$ cat config.mk
export PLATFORM = ihp-sg13g2
export DESIGN_NAME = traffic_light_monitor
export DESIGN_NICKNAME = d
export VERILOG_FILES = /design/src/rtl/traffic_light_monitor.sv
export SDC_FILE = /design/constraint.sdc
export NUM_CORES = 1
export LEC_CHECK = 0
export CELL_PAD_IN_SITES_DETAIL_PLACEMENT = 0
export CELL_PAD_IN_SITES_GLOBAL_PLACEMENT = 1
export CORE_UTILIZATION = 40
export DETAILED_ROUTE_END_ITERATION = 12
export DONT_BUFFER_PORTS = 1
export GPL_TIMING_DRIVEN = 0
export PLACE_DENSITY_LB_ADDON = 0.1
export SLEW_MARGIN = 5
export SYNTH_ARGS = -nofsm -noshare
export SYNTH_HDL_FRONTEND = slang
export SYNTH_SLANG_ARGS = --single-unit
$ cat constraint.sdc
create_clock -name clk -period 1.22 [get_ports clk]
set_input_delay 0.183 -clock clk [delete_from_list [all_inputs] [get_ports clk]]
set_output_delay 0.183 -clock clk [all_outputs]
set_load 0.01 [all_outputs]
$ cat src/rtl/traffic_light_monitor.sv
// traffic_light_monitor: checks the RED->GREEN->YELLOW sequence and per-phase dwell, drives one-hot lamps
// and latches a fault code with flashing red until cleared.
module traffic_light_monitor #(
  parameter int TICK_W = 4,
  parameter int MIN_RED_TICKS = 4,
  parameter int MIN_GREEN_TICKS = 4,
  parameter int MIN_YELLOW_TICKS = 2
) (
  input  logic       clk,
  input  logic       reset,
  input  logic       tick,
  input  logic [1:0] light_code,
  input  logic       clear_fault,
  output logic       lamp_red,
  output logic       lamp_yellow,
  output logic       lamp_green,
  output logic       fault,
  output logic [1:0] fault_code
);
  // phase states share their encoding with the light code they accept
  typedef enum logic [2:0] {RED = 3'd0, GREEN = 3'd1, YELLOW = 3'd2, FAULT = 3'd3, INIT = 3'd4} state_t;
  localparam logic [TICK_W-1:0] SAT = {TICK_W{1'b1}};
  if (MIN_RED_TICKS > 2**TICK_W-1 || MIN_GREEN_TICKS > 2**TICK_W-1 || MIN_YELLOW_TICKS > 2**TICK_W-1) begin : g_chk
    $error("MIN_*_TICKS exceeds dwell counter range");
  end
  state_t state, state_n;
  logic [1:0] code_q, fc_n, succ;
  logic [TICK_W-1:0] dwell, dwell_n, min_t;
  logic flash, flash_n;
  always_ff @(posedge clk or posedge reset)
    if (reset) begin
      state <= INIT;
      code_q <= '0;
      dwell <= '0;
      flash <= 1'b0;
      fault_code <= '0;
    end else begin
      state <= state_n;
      code_q <= light_code;
      dwell <= dwell_n;
      flash <= flash_n;
      fault_code <= fc_n;
    end
  always_comb begin
    succ = (state == YELLOW) ? 2'b00 : state[1:0] + 2'b01;
    min_t = (state == RED) ? TICK_W'(MIN_RED_TICKS) : (state == GREEN) ? TICK_W'(MIN_GREEN_TICKS) : TICK_W'(MIN_YELLOW_TICKS);
    state_n = state;
    dwell_n = dwell;
    flash_n = flash;
    fc_n = fault_code;
    case (state)
      INIT:
        if (code_q == 2'b00) state_n = RED;
        else if (code_q == 2'b11) begin
          state_n = FAULT;
          fc_n = 2'b11;
        end
      FAULT:
        if (clear_fault && code_q == 2'b00) begin
          state_n = RED;
          dwell_n = '0;
          flash_n = 1'b0;
          fc_n = 2'b00;
        end else if (tick) flash_n = !flash;
      default:
        if (code_q == state[1:0]) dwell_n = (tick && dwell != SAT) ? dwell + 1'b1 : dwell;
        else if (code_q == succ && dwell >= min_t) begin
          state_n = state_t'({1'b0, succ});
          dwell_n = '0;
        end else begin
          state_n = FAULT;
          dwell_n = '0;
          flash_n = 1'b0;
          fc_n = (code_q == 2'b11) ? 2'b11 : (code_q == succ) ? 2'b10 : 2'b01;
        end
    endcase
  end
  always_comb begin
    lamp_red = (state == INIT) || (state == RED) || (state == FAULT && flash);
    lamp_yellow = state == YELLOW;
    lamp_green = state == GREEN;
    fault = state == FAULT;
  end
endmodule
== Word level (Yosys, flattened, before mapping) ==
Cells that the tools add are included.

* Memories kept: 0
* Logic and storage cells: 66
* Input bits: 6
* Bits in latches: 0
* Memory bits (writable): 0
* Output and inout bits: 6
* Memory bits (read-only): 0
* Bits in registers: 12

* Order comparisons: 1
* Multipliers: 0
* Divide/modulo/power cells: 0
* Add/sub/neg operators: 2
* Reduce and logical (&&, ||, !) cells: 13
* Shift operators: 0
* Bitwise gates (word level): 1
* Muxes and demuxes: 26
* Equal/unequal tests: 18

{| class="wikitable"
|+ Operators by type and width
! kind !! count
|-
| 2-bit two-way mux || 9
|-
| 3-bit two-way mux || 6
|-
| 4-bit two-way mux || 3
|-
| 3-bit by 2-bit inequality test with 1-bit output, second input constant || 4
|-
| 2-bit inequality test, second input constant || 4
|-
| 4-bit case mux with 2 select lines || 1
|-
| 3-bit by 2-bit equality test with 1-bit output, second input constant || 2
|-
| 3-bit case mux with 2 select lines || 1
|-
| 3-bit AND reduction || 2
|-
| 5-bit AND reduction || 1
|-
| 4-bit by 1-bit adder with 4-bit output, second input constant || 1
|-
| 2-bit equality test || 2
|-
| 4-bit by 3-bit greater-or-equal comparator with 1-bit output || 1
|-
| 1-bit logical AND || 4
|-
| 1-bit two-way mux || 4
|-
| 4-bit inequality test, second input constant || 1
|-
| 2-bit case mux with 2 select lines || 1
|-
| 4-bit AND reduction || 1
|-
| 3-bit by 1-bit equality test with 1-bit output, second input constant || 1
|-
| 3-bit equality test, second input constant || 1
|-
| 3-bit zero test || 1
|-
| 3-bit inequality test, second input constant || 1
|-
| 2-bit by 1-bit adder with 2-bit output, second input constant || 1
|-
| 2-bit equality test, second input constant || 1
|-
| other kinds (6) || 7
|}

== Depth between registers and ports, before layout ==
Gate-level depths: netlist of run 1.

* Depth after elaboration: 8
* Depth in mapped cells: 7

== Worst setup path before layout of run 1 ==
Ideal clock, no wire load.

* Path type: reg-to-reg
* From: register code_q[0]
* To: register fault_code[1]
* Data arrival time: 896 ps
* Stages on the path, launching flop included: 7
* Data required time: 1098 ps
* Setup slack: 202 ps
* Cells stage by stage: dfrbpq_1 > buf_8 > nor2b_2 > o21ai_1 > a221oi_1 > a221oi_1 > mux2_1

* Longest elaborated chain between the ends: 6
* Elaborated cells between the ends (all ways): 17
* Those cells by class: eq/ne (8); mux (5); reduce/logical (4)

{| class="wikitable"
|+ Ends and longest elaborated chain
! item !! RTL line !! source
|-
| start, declared || 27 || <nowiki>logic [1:0] code_q, fc_n, succ;</nowiki>
|-
| start signal, assigned || 39 || <nowiki>code_q <= light_code;</nowiki>
|-
| 2-bit equality test || 67, 74 ||
|-
| 2-bit two-way mux (2 in a row) || 74 || <nowiki>fc_n = (code_q == 2'b11) ? 2'b11 : (code_q == succ) ? 2'b10 : 2'b01;</nowiki>
|-
| 2-bit two-way mux || 67 || <nowiki>else if (code_q == succ && dwell >= min_t) begin</nowiki>
|-
| 2-bit two-way mux || 66 || <nowiki>if (code_q == state[1:0]) dwell_n = (tick && dwell != SAT) ? dwell + 1'b1 : dwell;</nowiki>
|-
| 2-bit case mux with 2 select lines || 51 || <nowiki>case (state)</nowiki>
|-
| end signal, assigned || 42 || <nowiki>fault_code <= fc_n;</nowiki>
|-
| end, declared || 18 || <nowiki>output logic [1:0] fault_code</nowiki>
|}

Parallel ways exist; a longest one is shown, timed or not. The select of a mux whose other input is x is not followed.
A chain may end at the register's enable or synchronous reset.

== Worst setup path in the final report of run 1 ==
* From: register code_q[1]
* To: register fault_code[0]

The elaborated chain is that of the path after synthesis.

==> flow_summary.ini, run 1 <==
[floorplanning]
die-area_sq_mm = 0.01121
fp.dieH_um = 105.9
ios = 12
rows = 18
start_util = 0.4184
tap-cell-count = 0
core_area_sq_mm = 0.004801
fp.dieW_um = 105.9

[power]
p_leak_nw = 157.9
peakVddDrop_uv = 3394
p_per_area_mw_per_mm2 = 828.8

[run_status]
status = finished clean

[clocking]
clk_path_buf_depth = 2
postCtsHoldBufs = 0
htree_num_levels = 1
worstSkewPairLatency_ns = 0.17
cts_tree = built
clock_sink_count = 12
path_clk_slew_ns = 0.05
root_buffer = buf_4
cts_buffers = 3

[detailed_routing]
vias_per_cell = 6.916
antenna_left = 0
wire_per_inst_um = 27.51
wirelength_um = 4925
first_pass_iters = 4
drc = 0
num_vias = 1238
drt-initial-drc-count = 177

[cells_and_area]
areaGrowthSynthToFinish_pct = 27.73
nNetsFinal = 187
final_cell_mix = 19 x o21ai_1, 16 x nor2_1, 14 x buf_1, 13 x buf_8
final_common_cell = o21ai_1
drive_gt1_frac = 0.2570
diodes = 0
fin_area_sq_mm = 0.002566

[placed_design]
placed_area_sq_mm = 0.002103
routabilityCongestion = 0.4546
dp.final_hpwl_um = 3608
numPortBuffers = 0

[global_route]
grt_first_pass_wirelength_um = 7560
grt_busiest_layer = Metal2
grt_pass1_vias = 1162
grt-ovfl-total = 0
antenna_found_initial = 0
gr-usage-metal4 = 0
grt_max_degree = 9
use_metal2 = 0.1670
grt_usage = 0.06180
grtUsagemetal3 = 0.08974

[timing]
finalCritPeriodShare = 0.9741
period_needed_ns = 1.188
drv_fanout = 0
slew_viol_final = 0
clock_skew_ns = 0.0007658
slew-limit-headroom = 0.8687
fmax_ghz = 0.8414
finalHoldViolations = 0
finalSetupViolCount = 0
timing.hold.ws_ns = 0.03447
rsz0062_at_grt = true
timing_worst_slew_pin_value_ns = 0.3293

[logic_synthesis]
syn_nets = 158
ys_seq_elements = 12
netlist_instances = 152
synth_xor_area_frac = 0.01446
ys_warn_count = 1
ys_seq_area_frac = 0.2927
synth_compound_area_frac = 0.2230
synth_comb_area_leader = simple AND/OR/NAND/NOR gates
yosys-mux-area-fraction = 0.03614
syn-cell-area_sq_mm = 0.002009
yosys.area_share.simple = 0.3189
synth_cell_type_count = 30
syn_area_per_cell_sq_um = 13.21

[worst_setup_path]
arrival_ns = 1.25
ff2ff_path_depth = 7
worst_ep_required_time_ns = 1.28
path_class = reg2reg
cp_max_fo = 8
cp-start-kind = register
end_kind = register

[run]
timing.max_cap.violations = 0

[min_path]
min_path_type = in2reg
whs_path_depth = 0
-- cell usage after synthesis --
cell / instances / area (sq um)
o21ai_1: 19 / 172.4
nor2_1: 18 / 130.6
dfrbpq_1: 12 / 587.9
a21oi_1: 11 / 99.79
nand2_1: 9 / 65.32
nand3_1: 9 / 81.65
nor2b_1: 7 / 63.50
a22oi_1: 6 / 65.09
inv_1: 6 / 32.66
buf_8: 5 / 117.9
nor4_1: 5 / 54.43
or2_1: 5 / 45.36
a221oi_1: 4 / 58.06
buf_2: 4 / 36.29
mux2_1: 4 / 72.58
nand2b_1: 4 / 36.29
nor3_1: 4 / 36.29
a21o_1: 3 / 38.10
or4_1: 3 / 43.55
buf_4: 2 / 29.03
nor2b_2: 2 / 25.40
xnor2_1: 2 / 29.03
a21oi_2: 1 / 14.52
and2_1: 1 / 9.072
and3_1: 1 / 12.70
buf_1: 1 / 7.258
inv_2: 1 / 7.258
nand2b_2: 1 / 14.52
nand4_1: 1 / 10.89
nor2_2: 1 / 10.89
-- worst max-delay path, cell delays in order (launching register included) --
cell and delay, ns:
dfrbpq_2 0.20, buf_8 0.08, buf_8 0.08, buf_8 0.08, buf_8 0.08, a21o_1 0.11, a221oi_1 0.23, mux2_1 0.21
-- sequential cells by signal, summed over array words and instances (netlist names) --
name and count:
dwell 4, state 3, code_q 2, fault_code 2, flash 1
-- through the flow --
stage / worst slack, ns / utilization / setup TNS [ns] / cells / power (mW)
3_3_place_gp: 0.1029 / 0.4184 / 0 / 152 / 1.505
4_1_cts: 0.001370 / 0.4796 / 0 / 171 / 1.870
2_1_floorplan: 0.2016 / - / 0 / 152 / 1.335
3_5_place_dp: -0.3539 / 0.4380 / -2.258 / 165 / 1.551
5_1_grt: -0.03145 / 0.5344 / -0.04533 / 179 / 2.257
6_report: 0.03157 / 0.5344 / 0 / 179 / 2.126
-- per-layer routing --
metal   vias up  routed length (um)
Metal2      569                2601
Metal4        0                 364
Metal5        -                   0
Metal3       64                1958
Metal1      605                   -
-- area by class of cell --
type                    instances  area [sq um]
fillers                       288          2235
clock buffers                   3         43.55
multi-input cells             121          1241
flip-flops and latches         12         593.3
repair buffers                 25         404.6
inverters                       7         47.17
plain buffers                  11         235.9
-- power by group --
| group | total [mW] | internal, mW | switching [mW] |
|---|---|---|---|
| Sequential | 0.712 | 0.660 | 0.0524 |
| Clock | 0.177 | 0.0906 | 0.0862 |
| Combinational | 1.24 | 0.659 | 0.578 |
-- repair_timing --
action | in CTS | in global routing
pin swaps | 4 | 5
endpoints found under the setup margin | 12 | 10
setup buffers | 3 | 9
cloned | 0 | 0
resized for setup | 31 | 21
-- kinds of logic after synthesis --
logic type                count (synthesis)
AOI/OAI and AO/OA                        44
xor gates and xnor gates                  2
buffers and inverters                    19
DFF                                      12
muxes                                     4
and+or+nand+nor                          71
-- path summary, 6_finish.rpt --
| kind | from | to | slack [ns] |
|---|---|---|---|
| max in group asynchronous | reset | dwell[0] | 0.77 |
| hold / removal | light_code[1] | code_q[1] | 0.03 |
| setup reg to reg | code_q[1] | fault_code[0] | 0.03 |
| hold reg to reg | dwell[0] | dwell[0] | 0.29 |
| setup / recovery | code_q[1] | fault_code[0] | 0.03 |
| min in group asynchronous | reset | state[1] | 0.31 |
Power figures use the tool's default switching activity.
==> inputs of run 2 (changes only) <==
CORE_UTILIZATION = 45   (was 40)
GPL_TIMING_DRIVEN = not set   (was 0)
SKIP_LAST_GASP = 1   (was not set)
==> flow_summary.ini, run 2 (synthesis results as in run 1) <==
[global_route]
grt_pass1_vias = 1153
grt-ovfl-total = 0
grt_max_degree = 9
grt_usage = 0.05693
antenna_found_initial = 0
grt_first_pass_wirelength_um = 6717

[floorplanning]
rows = 17
fp.dieW_um = 101.8
die-area_sq_mm = 0.01037
ios = 12
start_util = 0.4719
core_area_sq_mm = 0.004257
tap-cell-count = 0
fp.dieH_um = 101.8

[cells_and_area]
final_common_cell = buf_1
final-seq-area_sq_um = 596.9
largest_reg_flops = 4
fin_util = 0.4970
areaGrowthSynthToFinish_pct = 5.330
drive_gt1_frac = 0.1207
multi_input_area_sq_mm = 0.001196
nNetsFinal = 182
top_register = dwell
final_cell_mix = 25 x buf_1, 19 x o21ai_1, 18 x nor2_1, 10 x a21oi_1
instances_no_fill = 174
diodes = 0
fill_cells = 272
biggestRegsByFlops = dwell (4), state (3)

[clocking]
clock_sink_count = 12
path_clk_slew_ns = 0.06
postCtsHoldBufs = 0
cts_tree = built
root_buffer = buf_2
worstSkewPairLatency_ns = 0.17
cts_buffers = 3
htree_num_levels = 1
clk_path_buf_depth = 2

[run]
timing.max_cap.violations = 0

[worst_setup_path]
critPathLaunch = code_q[1]
arrival_ns = 1.17
worst_ep_required_time_ns = 1.27
cp_max_fo = 7
path_class = reg2reg
cp-start-kind = register
end_kind = register
r2r_start = code_q[1]

[detailed_routing]
first_pass_iters = 4
antenna_left = 0
wirelength_um = 4247
wire_per_inst_um = 24.41
vias_per_cell = 6.661
num_vias = 1159
drt-initial-drc-count = 113
drc = 0

[timing]
setup_tns_ns = 0
timing_worst_slew_pin_value_ns = 0.2631
drv_fanout = 0
period_needed_ns = 1.117
slew-limit-headroom = 0.8951
slew_viol_final = 0
finalHoldViolations = 0
finalSetupViolCount = 0
finalCritPeriodShare = 0.9156
clock_skew_ns = 0.008091
rsz0062_at_grt = false
fmax_ghz = 0.8952

[min_path]
min_path_type = in2reg
hp-start = light_code[1]

[placed_design]
place_inst = 169
routabilityCongestion = 0.4634
dp.final_hpwl_um = 3385
numPortBuffers = 0

[power]
total_power_mw = 1.633
peakVddDrop_uv = 3640
p_per_area_mw_per_mm2 = 771.8
p_leak_nw = 139.6

[run_status]
status = finished clean
[run 2: layout make-up]
| cell class | instances | area share |
|---|---|---|
| Clock buffer | 3 | 0.01286 |
| Inverter | 7 | 0.01887 |
| Timing Repair Buffer | 31 | 0.1209 |
| Multi-Input combinational cell | 121 | 0.5652 |
| Sequential cell | 12 | 0.2822 |
[run 2: metrics by stage]
step | setup WS, ns | hold WS (ns) | area, sq um
2_1_floorplan | 0.2016 | 0.2152 | 2009
3_3_place_gp | 0.0003386 | 0.2155 | 2052
3_5_place_dp | 0.02102 | 0.2155 | 2052
4_1_cts | 0.04422 | 0.03782 | 2081
5_1_grt | 0.004612 | 0.02784 | 2116
6_report | 0.1030 | 0.04527 | 2116
[run 2: worst paths after layout]
kind	to	slack [ns]	cells after the start
setup / recovery	fault_code[1]	0.10	6
hold / removal	code_q[1]	0.05	0
setup reg to reg	fault_code[1]	0.10	6
hold reg to reg	dwell[0]	0.30	2
max in group asynchronous	state[1]	0.70	2
min in group asynchronous	state[2]	0.23	1
[run 2: metal layers]
layer | wire (um) | share of wire | global-route usage | vias up
Metal5 | 0 | 0 | 0 | -
Metal2 | 2163 | 0.51 | 0.1414 | 543
Metal4 | 216 | 0.051 | 0.008924 | 0
Metal1 | - | - | - | 588
Metal3 | 1867 | 0.44 | 0.08633 | 28
[run 2: what timing repair did]
| action | CTS | global route |
|---|---|---|
| pin swaps | 1 | 2 |
| setup endpoints to repair | 1 | 9 |
| setup buffers | 0 | 2 |
| resized for setup | 1 | 7 |
[run 2: worst max-delay path: stages (launching register included)]
cell,delay [ns]
dfrbpq_2,0.22
buf_2,0.12
nor2b_1,0.08
a21oi_1,0.07
o21ai_1,0.07
a221oi_1,0.23
mux2_1,0.21
[run 2: where the power goes]
group          internal, mW  switching, mW  total (mW)
Sequential            0.659         0.0661       0.725
Clock                0.0492         0.0734       0.123
Combinational         0.329          0.456       0.785
==> inputs of run 3 (changes only) <==
--- a/config.mk
+++ b/config.mk
@@ -9,5 +9,6 @@
 export CELL_PAD_IN_SITES_GLOBAL_PLACEMENT = 1
-export CORE_UTILIZATION = 45
+export CORE_UTILIZATION = 49
 export DETAILED_ROUTE_END_ITERATION = 12
 export DONT_BUFFER_PORTS = 1
+export MAX_ROUTING_LAYER = Metal4
 export PLACE_DENSITY_LB_ADDON = 0.1
--- a/constraint.sdc
+++ b/constraint.sdc
@@ -3,2 +3,2 @@
 set_output_delay 0.183 -clock clk [all_outputs]
-set_load 0.01 [all_outputs]
+set_load 0.1 [all_outputs]
==> flow_summary.ini, run 3 (synthesis results as in run 1) <==
[floorplanning]
fp.dieH_um = 99.03
start_util = 0.5241
ios = 12
rows = 16
fp.dieW_um = 99.03
core_area_sq_mm = 0.003832
die-area_sq_mm = 0.009806
tap-cell-count = 0

[cells_and_area]
nNetsFinal = 194
instances_no_fill = 186
final_common_cell = buf_1
diodes = 0
biggestRegsByFlops = dwell (4), state (3)
final_cell_mix = 28 x buf_1, 19 x o21ai_1, 17 x nor2_1, 10 x a21oi_1, 10 x buf_2
largest_reg_flops = 4
drive_gt1_frac = 0.1667
areaGrowthSynthToFinish_pct = 14.27
top_register = dwell

[timing]
rsz0062_at_grt = true
drv_fanout = 0
finalSetupViolCount = 0
worst_slack_ns = 0.06894
clock_skew_ns = 0.006837
finalCritPeriodShare = 0.9435
timing_worst_slew_pin_value_ns = 0.2950
finalHoldViolations = 0
fmax_ghz = 0.8688
timing.hold.ws_ns = 0.02457
period_needed_ns = 1.151
slew-limit-headroom = 0.8824
slew_viol_final = 0

[worst_setup_path]
slowest_stage = dfrbpq_2
critPathMaxStageDelay_ns = 0.23
arrival_ns = 0.97
end_kind = primary output
path_class = reg2out
cp_max_fo = 8
ff2ff_path_depth = 8
cp-start-kind = register
worst_ep_required_time_ns = 1.04
path_cells = buf_4 -> buf_1 -> nand2_2 -> o21ai_1 -> buf_8

[global_route]
grt-ovfl-total = 0
grtUsagemetal3 = 0.09506
grt_max_degree = 9
use_metal2 = 0.1735
antenna_found_initial = 0
gr-usage-metal4 = 0
grt_busiest_layer = Metal2
grt_pass1_vias = 1204
grt_first_pass_wirelength_um = 7128
grt_usage = 0.09006

[clocking]
path_clk_slew_ns = 0.08
cts_tree = built
clock_sink_count = 12
clk_path_buf_depth = 2
postCtsHoldBufs = 0
cts_buffers = 3
root_buffer = buf_2
worstSkewPairLatency_ns = 0.17
htree_num_levels = 1

[detailed_routing]
wire_per_inst_um = 22.75
first_pass_iters = 4
antenna_left = 0
drc = 0
vias_per_cell = 6.258
num_vias = 1164
drt-initial-drc-count = 74
wirelength_um = 4232

[min_path]
whs_path_depth = 0
min_path_type = in2reg

[run]
timing.max_cap.violations = 0

[placed_design]
dp.final_hpwl_um = 3388
numPortBuffers = 0
place_inst = 178
dp_slack_ns = 0.006882
routabilityCongestion = 0.5809

[run_status]
status = finished clean

[power]
p_leak_nw = 105.9
p_per_area_mw_per_mm2 = 933.5
peakVddDrop_uv = 6472
run 3: cell type report:
cell class | instances | area [sq um]
fill | 227 | 1537
multi-input combinational | 121 | 1207
sequential | 12 | 593.3
timing repair buffer | 43 | 428.2
inverter | 7 | 39.92
clock buffer | 3 | 27.22
run 3: final timing paths:
kind	slack (ns)	startpoint	endpoint
worst max register to register	0.09	code_q[1]	fault_code[0]
min in group asynchronous	0.24	reset	code_q[0]
worst min register to register	0.29	dwell[0]	dwell[0]
max in group asynchronous	0.67	reset	flash
worst max-delay path	0.07	state[1]	lamp_red
worst min-delay path	0.02	light_code[0]	code_q[0]
run 3: what timing repair did:
action,in CTS,in global routing
resized for setup,1,8
pin swaps,1,3
setup buffers,0,5
endpoints found under the setup margin,3,10
run 3: layer usage:
layer / wire (um) / up-vias
Metal5: 0 / -
Metal4: 181 / 0
Metal3: 1725 / 33
Metal2: 2325 / 516
Metal1: - / 615
run 3: power by group:
group	total [mW]	internal, mW	switching (mW)
Clock	0.137	0.0496	0.0875
Combinational	1.31	0.491	0.815
Sequential	0.699	0.653	0.0464
run 3: metrics by stage:
stage	TNS, ns	instance area [sq um]	util	total power, mW
4_1_cts	-0.007928	2234	0.5829	2.113
5_1_grt	-0.04814	2295	0.5990	2.279
3_5_place_dp	0	2205	0.5753	1.978
3_3_place_gp	0	2205	0.5753	1.963
2_1_floorplan	-0.07488	2054	-	1.708
6_report	0	2295	0.5990	2.143
run 3: critical path, delay by kind of cell, from the launching register on:
kind	cells	cell delay, ns
AO/OA/AOI/OAI	1	0.14
buffers and inverters	3	0.35
flip-flops	1	0.23
AND/OR/NAND/NOR	1	0.07
